[src/rtl/press_pulse_out.sv]
// Paced press indicator: each press flag becomes one ON_CYCLES high pulse plus an
// OFF_CYCLES low gap; presses arriving mid-pulse wait in a saturating counter.
`timescale 1ns/1ps
module press_pulse_out #(
  parameter int ON_CYCLES  = 12_500_000,
  parameter int OFF_CYCLES = 12_500_000,
  parameter int MAX_PEND   = 7,
  localparam int PW        = $clog2(MAX_PEND + 1),
  localparam int CNT_MAX   = (ON_CYCLES > OFF_CYCLES) ? ON_CYCLES : OFF_CYCLES,
  localparam int CW        = (CNT_MAX > 1) ? $clog2(CNT_MAX) : 1
) (
  input  logic          sys_clk,
  input  logic          rst_n,
  input  logic          flag_in,
  output logic          led_out,
  output logic          busy,
  output logic [PW-1:0] pending,
  output logic          overflow
);

  typedef enum logic [1:0] {S_IDLE, S_ON, S_OFF} state_t;

  localparam logic [CW-1:0] ON_LAST  = CW'(ON_CYCLES - 1);
  localparam logic [CW-1:0] OFF_LAST = CW'(OFF_CYCLES - 1);
  localparam logic [PW-1:0] PEND_MAX = PW'(MAX_PEND);

  state_t        state, state_nx;
  logic [CW-1:0] cnt, cnt_nx;
  logic [PW-1:0] pending_nx;
  logic          overflow_nx;
  logic          dec;

  always_comb begin
    state_nx = state;
    cnt_nx   = cnt + CW'(1);
    case (state)
      S_IDLE: begin
        cnt_nx = '0;
        if (pending != '0) state_nx = S_ON;
      end
      S_ON: begin
        if (cnt == ON_LAST) begin
          state_nx = S_OFF;
          cnt_nx   = '0;
        end
      end
      S_OFF: begin
        if (cnt == OFF_LAST) begin
          cnt_nx   = '0;
          state_nx = (pending != '0) ? S_ON : S_IDLE;
        end
      end
      default: begin
        state_nx = S_IDLE;
        cnt_nx   = '0;
      end
    endcase
  end

  // A dequeue is any entry into ON; the decision uses the registered count,
  // so a same-cycle press only becomes visible next cycle.
  always_comb begin
    dec         = (state_nx == S_ON) && (state != S_ON);
    pending_nx  = pending;
    overflow_nx = overflow;
    if (flag_in && !dec) begin
      if (pending == PEND_MAX) overflow_nx = 1'b1;
      else                     pending_nx  = pending + PW'(1);
    end else if (dec && !flag_in) begin
      pending_nx = pending - PW'(1);
    end
  end

  always_ff @(posedge sys_clk or negedge rst_n) begin
    if (!rst_n) begin
      state    <= S_IDLE;
      cnt      <= '0;
      pending  <= '0;
      overflow <= 1'b0;
      led_out  <= 1'b0;
      busy     <= 1'b0;
    end else begin
      state    <= state_nx;
      cnt      <= cnt_nx;
      pending  <= pending_nx;
      overflow <= overflow_nx;
      led_out  <= (state_nx == S_ON);
      busy     <= (state_nx != S_IDLE);
    end
  end

endmodule

[config.mk]
export PLATFORM = ihp-sg13g2
export DESIGN_NAME = press_pulse_out
export DESIGN_NICKNAME = d
export VERILOG_FILES = /design/src/rtl/press_pulse_out.sv
export SDC_FILE = /design/constraint.sdc
export NUM_CORES = 1
export LEC_CHECK = 0
export BUFFER_PORTS_ARGS = -buffer_cell sg13g2_buf_4
export CORE_UTILIZATION = 36
export CTS_CLUSTER_DIAMETER = 150
export DETAILED_ROUTE_END_ITERATION = 8
export GPL_TIMING_DRIVEN = 1
export PLACE_DENSITY = 0.58
export REMOVE_ABC_BUFFERS = 1
export SLEW_MARGIN = 10
export SYNTH_ARGS = -nofsm -noshare
export SYNTH_HDL_FRONTEND = slang
export SYNTH_SLANG_ARGS = --single-unit
export TNS_END_PERCENT = 100
[constraint.sdc]
create_clock -name sys_clk -period 1.2 [get_ports sys_clk]
set_input_delay 0.18 -clock sys_clk [delete_from_list [all_inputs] [get_ports sys_clk]]
set_output_delay 0.18 -clock sys_clk [all_outputs]
set_load 0.03 [all_outputs]
# Word level (Yosys, flattened, before mapping)
# Cells that the tools add are included.
# W data, S select, Z words.
# op_classes
n_addsub	3
n_eq_ne	7
n_mux	10
n_reduce_logical	12
# ops
op	n
$mux W24	2
$add A24 B1 Y24 const B	1
$eq A24 B24 Y1 const B	1
$mux W3	3
$mux W2	3
$pmux W2 S3	1
$eq A2 B1 Y1 const B	2
$reduce_and A2 Y1	2
$reduce_bool A2 Y1	2
$add A3 B1 Y3 const B	1
$eq A3 B3 Y1 const B	1
$logic_and A1 B1 Y1	3
$reduce_bool A3 Y1	1
$sub A3 B1 Y3 const B	1
$eq A2 B2 Y1 const B	1
$logic_not A1 Y1	2
$logic_not A2 Y1	1
$ne A2 B1 Y1 const B	1
$ne A2 B2 Y1 const B	1
$reduce_or A2 Y1	1
$mux W1	1
# totals
regBits	32
in_bits	3

# Depth between registers and ports, before layout
# Gate-level depths: netlist of the first run.
# depth
word_depth	10
depth_mapped	6

# Worst setup path after synthesis of the first run
# OpenSTA, ideal clock, no wires.
# synth_path
path_kind	reg-to-reg
startpoint	register cnt[0]
endpoint	register pending[1]
setup_ns	0.123
t_arrival_ns	1.179
setup_slack_ns	-0.103
path_stages_with_launch	6
path_buffers	0
period_less_slack_ns	1.303
cell_sequence	dfrbpq_1 > nand4_1 > nor3_1 > nand4_1 > nand2_2 > mux4_1
# synth_between
elab_chain_cells	9
# synth_rtl
item	line	text
from (decl)	28	logic [CW-1:0] cnt, cnt_nx;
from (signal assigned)	84	cnt <= cnt_nx;
$eq A24 B24 Y1 *	42, 48	
$mux W2, on equally long branches	48, 42	
$pmux W2 S3 *	36	case (state)
$eq A2 B1 Y1 *	63	dec = (state_nx == S_ON) && (state != S_ON);
$logic_and A1 B1 Y1 *	63	
$logic_not A1 Y1	66	if (flag_in && !dec) begin
$logic_and A1 B1 Y1	66	
$ne A2 B2 Y1 (no source line) or $reduce_bool A2 Y1 (tied branches)	-	
$reduce_and A2 Y1 (no source line)	-	
to (signal assigned)	85	pending <= pending_nx;
to (decl)	17	output logic [PW-1:0] pending,
# Mark *: on every way between the ends. The rest lies on a longest branch, timed or not.
# A chain may end at the register's enable or synchronous reset.

# Final worst setup path of the first run
# layout_path
startpoint	register cnt[13]
endpoint	register pending[0]
# The elaborated chain is that of the path after synthesis.

==> impl_metrics.ini, run 1 <==
[status]
status = finished with violations
failed_checks = negative setup slack

[logic_synthesis]
synthTopCellsByArea = dfrbpq_1 (53%), nor2_1 (7.6%), xnor2_1 (6.6%)
synth_cell_type_count = 26
syn_inst = 165
ys_seq_area_share_pct = 53.18
ys_seq_elements = 31
postSynthAreaPerCell_sq_um = 17.31
ys.flop_type = dfrbpq_1
synth_top_area_share_pct = 53.18
synthTopCellsByCount = dfrbpq_1 (31), nor2_1 (30), xnor2_1 (13)
post-synth-top-count-cell = dfrbpq_1
synth_area_sq_mm = 0.002856
synth.largest_area_cell = dfrbpq_1
yosysWarningCount = 1

[drt]
via_per_inst = 5.686
first_iter_violations = 57
ant_nets = 0
wire_per_inst_um = 21.56
dr.pass1.iters = 4
num_vias = 1268
wl_mm = 4.807
drc = 0

[final_layout]
final_cells = 223
final_cell_area_sq_mm = 0.003531
drive_gt1_share_pct = 23.32
syn2layout_area_growth_pct = 23.63
insertedDiodeCount = 0
fin_util_pct = 45.73
fin_nets = 227

[floorplan]
ios = 9
die_w_um = 124.1
die_area_sq_mm = 0.01539
core_sq_mm = 0.007720
tap_cells = 0
die_h_um = 124.1
placementRows = 23
start_util_pct = 36.99

[sta]
hold_viol = 0
fin_ws_ns = -0.05795
post-route-min-period_ns = 1.258
setup_viol = 16
rsz0062_at_grt = yes
relSlewSlack_pct = 91.33
maxSlewViolCount = 0
min_period_over_period_pct = 104.8
timing.fmax_ghz = 0.7949
worst_slew_pin_slew_ns = 0.2175
hold_ws_ns = 0.1757
drv_fanout = 0
clock_skew_ns = 0.004143

[grt]
gr-total-overflow = 0
grt_pass1_vias = 1358
grt_antenna_before_repair = 0
grt_max_degree = 9
grt_pass1_wl_mm = 7.941
grt_usage_pct = 4.685

[worst_setup_path]
path_class = register to register
cp_max_fo = 4
r2r_setup_slack_ns = -0.06
crit_start = cnt[13]
cp-end-kind = register
reg2reg_to = pending[0]
r2r_start = cnt[13]
crit_end = pending[0]
critPathLaunchType = register
arrival_ns = 1.34
required_ns = 1.29
reg2reg_depth = 7

[place]
hpwlAfterDp_mm = 3.544
gp_congestion = 0.4662
dp.cells = 205
dpl_cell_area_sq_mm = 0.003224
numPortBuffers = 8

[clocking]
numCtsBuffers = 9
insertion_delay_ns = 0.22
cts_root_buffer = buf_4
cts.htree.levels = 3
cts_tree = done
cts.sinks = 31
clk_pin_slew_ns = 0.04
clockBufferDepth = 2

[hold_path]
hold_path_class = primary input to async pin

[power_and_ir_drop]
p_per_area_mw_per_mm2 = 769.6
leakagePower_nw = 278.9
max-vdd-ir-drop_uv = 5597
totalPowerFinal_mw = 2.717

[run]
cap_violations = 0
## how the worst min path moves through the flow
| stage | endpoint | slack, ns | start | depth (start not counted) |
|---|---|---|---|---|
| 2_1_floorplan | busy | 0.28 | rst_n | 0 |
| 3_3_place_gp | overflow | 0.28 | overflow | 2 |
| 3_5_place_dp | overflow | 0.28 | overflow | 2 |
| 4_1_cts | cnt[23] | 0.16 | rst_n | 1 |
| 5_1_grt | cnt[23] | 0.16 | rst_n | 1 |
| 6_report | cnt[23] | 0.18 | rst_n | 1 |
## area by class of cell
type | instances | area (sq um)
inverters | 9 | 48.99
clock buffers | 9 | 130.6
clock inverters | 1 | 5.443
multi-input cells | 120 | 1328
repair buffers | 53 | 495.3
flip-flops and latches | 31 | 1522
fillers | 460 | 4189
## repair_timing
item / CTS / global route
hold buffers: 0 / 0
setup buffers: 6 / 2
resized for setup: 13 / 14
endpoints found under the hold margin: 0 / 0
pin swaps: 16 / 10
gates cloned: 0 / 0
setup endpoints to repair: 19 / 23
## through the flow
step / setup WS (ns) / setup TNS [ns]
2_1_floorplan: -0.1027 / -0.9952
6_report: -0.05795 / -0.6106
3_3_place_gp: -0.02003 / -0.03073
4_1_cts: -0.04364 / -0.4436
3_5_place_dp: -0.1069 / -1.083
5_1_grt: -0.1535 / -2.572
## layer usage
| layer | wire, um | up-vias | track usage (%) | part of all wire [%] |
|---|---|---|---|---|
| Metal5 | 0 | - | 0 | 0 |
| Metal4 | 99 | 0 | 0.2744 | 2.1 |
| Metal3 | 1931 | 18 | 6.862 | 40 |
| Metal2 | 2776 | 558 | 12.35 | 58 |
| Metal1 | - | 692 | - | - |
## critical path, cell delays in order (launching register included)
cell      delay, ns
dfrbpq_1       0.19
nand4_1        0.18
buf_1          0.12
nor3_2         0.11
and4_2         0.25
o21ai_1        0.09
o21ai_1        0.11
nand4_1        0.09
## cells by family after synthesis
logic type,share of synthesized area [%]
muxes,1.970
buffers and inverters,3.240
AOI/OAI and AO/OA,3.748
DFF,53.18
and+or+nand+nor,25.67
xor gates and xnor gates,12.20
## registers in the layout (all words and copies together), names as in the netlist
name	count
pending	3
state	1
busy	1
overflow	1
led_out	1
cnt	24
## power breakdown
group / internal (mW) / switching [mW]
Combinational: 0.242 / 0.252
Clock: 0.276 / 0.232
Sequential: 1.61 / 0.105
Total: 2.13 / 0.588
## cell usage in the layout (no fill, tap or decap), types with 3 or more instances in the layout
cell type	count
nor2b_1	4
a21oi_1	3
nor2_2	11
nor4_1	3
buf_2	7
or2_1	3
nand2_1	8
nand2_2	3
o21ai_1	5
buf_4	18
dfrbpq_1	29
xnor2_1	13
nor3_2	3
xor2_1	11
buf_1	35
nand4_1	8
nor2_1	19
nand2b_1	4
nand3_1	7
inv_1	10
No activity file was read; power rests on OpenSTA's default activity.
==> inputs of run 2 (changes only) <==
Settings changed: ABC_AREA set to 1, PLACE_DENSITY 0.58 to 0.56.
Clock period 1.2 ns to 1.55 ns, I/O delays scaled along.
==> run 2 against run 1 <==
Effect of this change: the flow still finishes with violations (negative setup slack); count of clock-buffer cells in the layout unchanged; die area decreased by 5.1%; synthesized area decreased by 7.1%.
==> impl_metrics.ini, run 2 <==
[logic_synthesis]
ys.flop_type = dfrbpq_1
synthTopCellsByArea = dfrbpq_1 (57%), nor2_1 (11%), nor3_1 (7.5%)
postSynthAreaPerCell_sq_um = 15.42
synth_area_sq_mm = 0.002653
synth_top_area_share_pct = 57.25
synthTopCellsByCount = nor2_1 (40), dfrbpq_1 (31), inv_1 (28)
synthSimpleGateAreaFrac_pct = 32.97
synth_cell_type_count = 18
yosysWarningCount = 1
post-synth-top-count-cell = nor2_1
syn_inst = 172
synth_comb_area_leader = simple AND/OR/NAND/NOR gates
synth.largest_area_cell = dfrbpq_1
ys_seq_elements = 31
ys_seq_area_share_pct = 57.25
muxShareOfSynthArea_pct = 0
synth_compound_area_share_pct = 1.847
synth-xor-area-share_pct = 1.642

[clocking]
cts.htree.levels = 3
clk_pin_slew_ns = 0.04
cts_tree = done
clockBufferDepth = 2
numCtsBuffers = 9
cts.sinks = 31
insertion_delay_ns = 0.22
cts_root_buffer = buf_4

[grt]
grt_antenna_before_repair = 0
gr-total-overflow = 0
grt_max_degree = 9
grt_usage_pct = 4.638
grt_pass1_wl_mm = 7.257
grt_pass1_vias = 1241

[final_layout]
drive_gt1_share_pct = 24.89
fillCellCount = 451
syn2layout_area_growth_pct = 23.60
largest_register = cnt
fin_nets = 229
final_cell_area_sq_mm = 0.003279
insertedDiodeCount = 0
layout_commonest_cell = nor2_1
largest_registers = cnt: 24 flops, pending: 3 flops
final_cell_mix = nor2_1 (32), dfrbpq_1 (29), buf_1 (27)
largest_reg_flops = 24

[sta]
clock_skew_ns = 0.005540
relSlewSlack_pct = 90.91
post-route-min-period_ns = 1.613
maxSlewViolCount = 0
setup_viol = 6
worst_slew_pin_slew_ns = 0.2279
rsz0062_at_grt = yes
fin_ws_ns = -0.06280
min_period_over_period_pct = 104.1
hold_viol = 0
timing.fmax_ghz = 0.6200
drv_fanout = 0

[drt]
dr.pass1.iters = 4
via_per_inst = 5.547
wire_per_inst_um = 19.60
num_vias = 1248
drc = 0
first_iter_violations = 99
wl_mm = 4.410
ant_nets = 0

[status]
status = finished with violations
failed_checks = negative setup slack

[floorplan]
die_area_sq_mm = 0.01460
die_h_um = 120.8
tap_cells = 0
placementRows = 22
start_util_pct = 37.33
core_sq_mm = 0.007105
ios = 9
die_w_um = 120.8

[place]
hpwlAfterDp_mm = 3.120
gp_congestion = 0.4456
dpl_cell_area_sq_mm = 0.002908
numPortBuffers = 8

[worst_setup_path]
reg2reg_depth = 12
cp_max_fo = 4
path_class = register to register
cp-end-kind = register
critPathLaunchType = register
required_ns = 1.65
arrival_ns = 1.71

[power_and_ir_drop]
p_per_area_mw_per_mm2 = 535.9
totalPowerFinal_mw = 1.757
max-vdd-ir-drop_uv = 4504
leakagePower_nw = 248.7

[run]
cap_violations = 0

[hold_path]
hold_path_class = primary input to async pin
run 2: cell count changes in the layout (fill, tap and decap cells not counted), sizes merged, moves of 4 or more:
cell,delta
nor2,+10
xor2,-10
xnor2,-11
and2,-4
buf,-8
nand2,+7
inv,+19
nor3,+21
run 2: metrics by stage:
step | TNS [ns] | cells | setup slack (ns) | hold WS (ns) | utilization [%]
floorplan | -0.1829 | 170 | -0.09570 | 0.2579 | -
global placement | 0 | 199 | 0.02838 | 0.2743 | 40.93
detailed placement | -0.08468 | 199 | -0.02708 | 0.2806 | 40.93
CTS | -0.05305 | 218 | -0.03620 | 0.2091 | 44.05
global route | -1.723 | 225 | -0.2830 | 0.1983 | 46.14
finish | -0.1981 | 225 | -0.06280 | 0.2133 | 46.14
run 2: cells by family (layout without fill, tap and decap cells):
| group | after synthesis | count (layout) |
|---|---|---|
| buf+inv | 30 | 83 |
| flops | 31 | 31 |
| xor+xnor | 3 | 3 |
| compound gates | 5 | 5 |
| simple gates | 103 | 103 |
run 2: final cells by class:
type / count / area, sq um / area share [%]
Clock inverter: 1 / 5.443 / 0.1660
Clock buffer: 9 / 130.6 / 3.985
Inverter: 28 / 159.7 / 4.870
Timing Repair Buffer: 45 / 402.8 / 12.29
Multi-Input combinational cell: 111 / 1058 / 32.26
Sequential cell: 31 / 1522 / 46.43
run 2: worst max-delay path, cell delays in order, from the launching register on:
cell and delay, ns:
dfrbpq_2 0.19, nand2_2 0.06, nor3_2 0.09, nand4_1 0.16
nor3_2 0.12, nand4_1 0.11, buf_2 0.12, nor3_2 0.09
nand4_1 0.17, nor3_2 0.18, buf_1 0.12, nor2_2 0.03
nor2_2 0.05
run 2: power breakdown:
group          switching (mW)  total, mW  internal [mW]
combinational           0.110      0.204         0.0939
clock                   0.183      0.397          0.214
sequential             0.0251       1.16           1.13
run 2: repair_timing:
action,in CTS,in global routing
gates resized for setup,4,27
setup buffers,9,11
hold buffers,0,0
gates cloned,0,0
pin swaps,1,8
endpoints found under the setup margin,6,14
run 2: per-layer routing:
metal	vias up	GRT usage, %	routed length (um)
Metal3	22	7.014	1783
Metal1	678	-	-
Metal2	546	12.01	2493
Metal5	-	0	7
Metal4	2	0.1308	126
run 2: worst paths after layout:
kind | from | endpoint | slack, ns
max | cnt[1] | cnt[22] | -0.06
min | rst_n | cnt[21] | 0.21
max reg2reg | cnt[1] | cnt[22] | -0.06
min reg2reg | overflow | overflow | 0.29
max in group asynchronous | rst_n | cnt[3] | 0.94
min in group sys_clk | overflow | overflow | 0.29
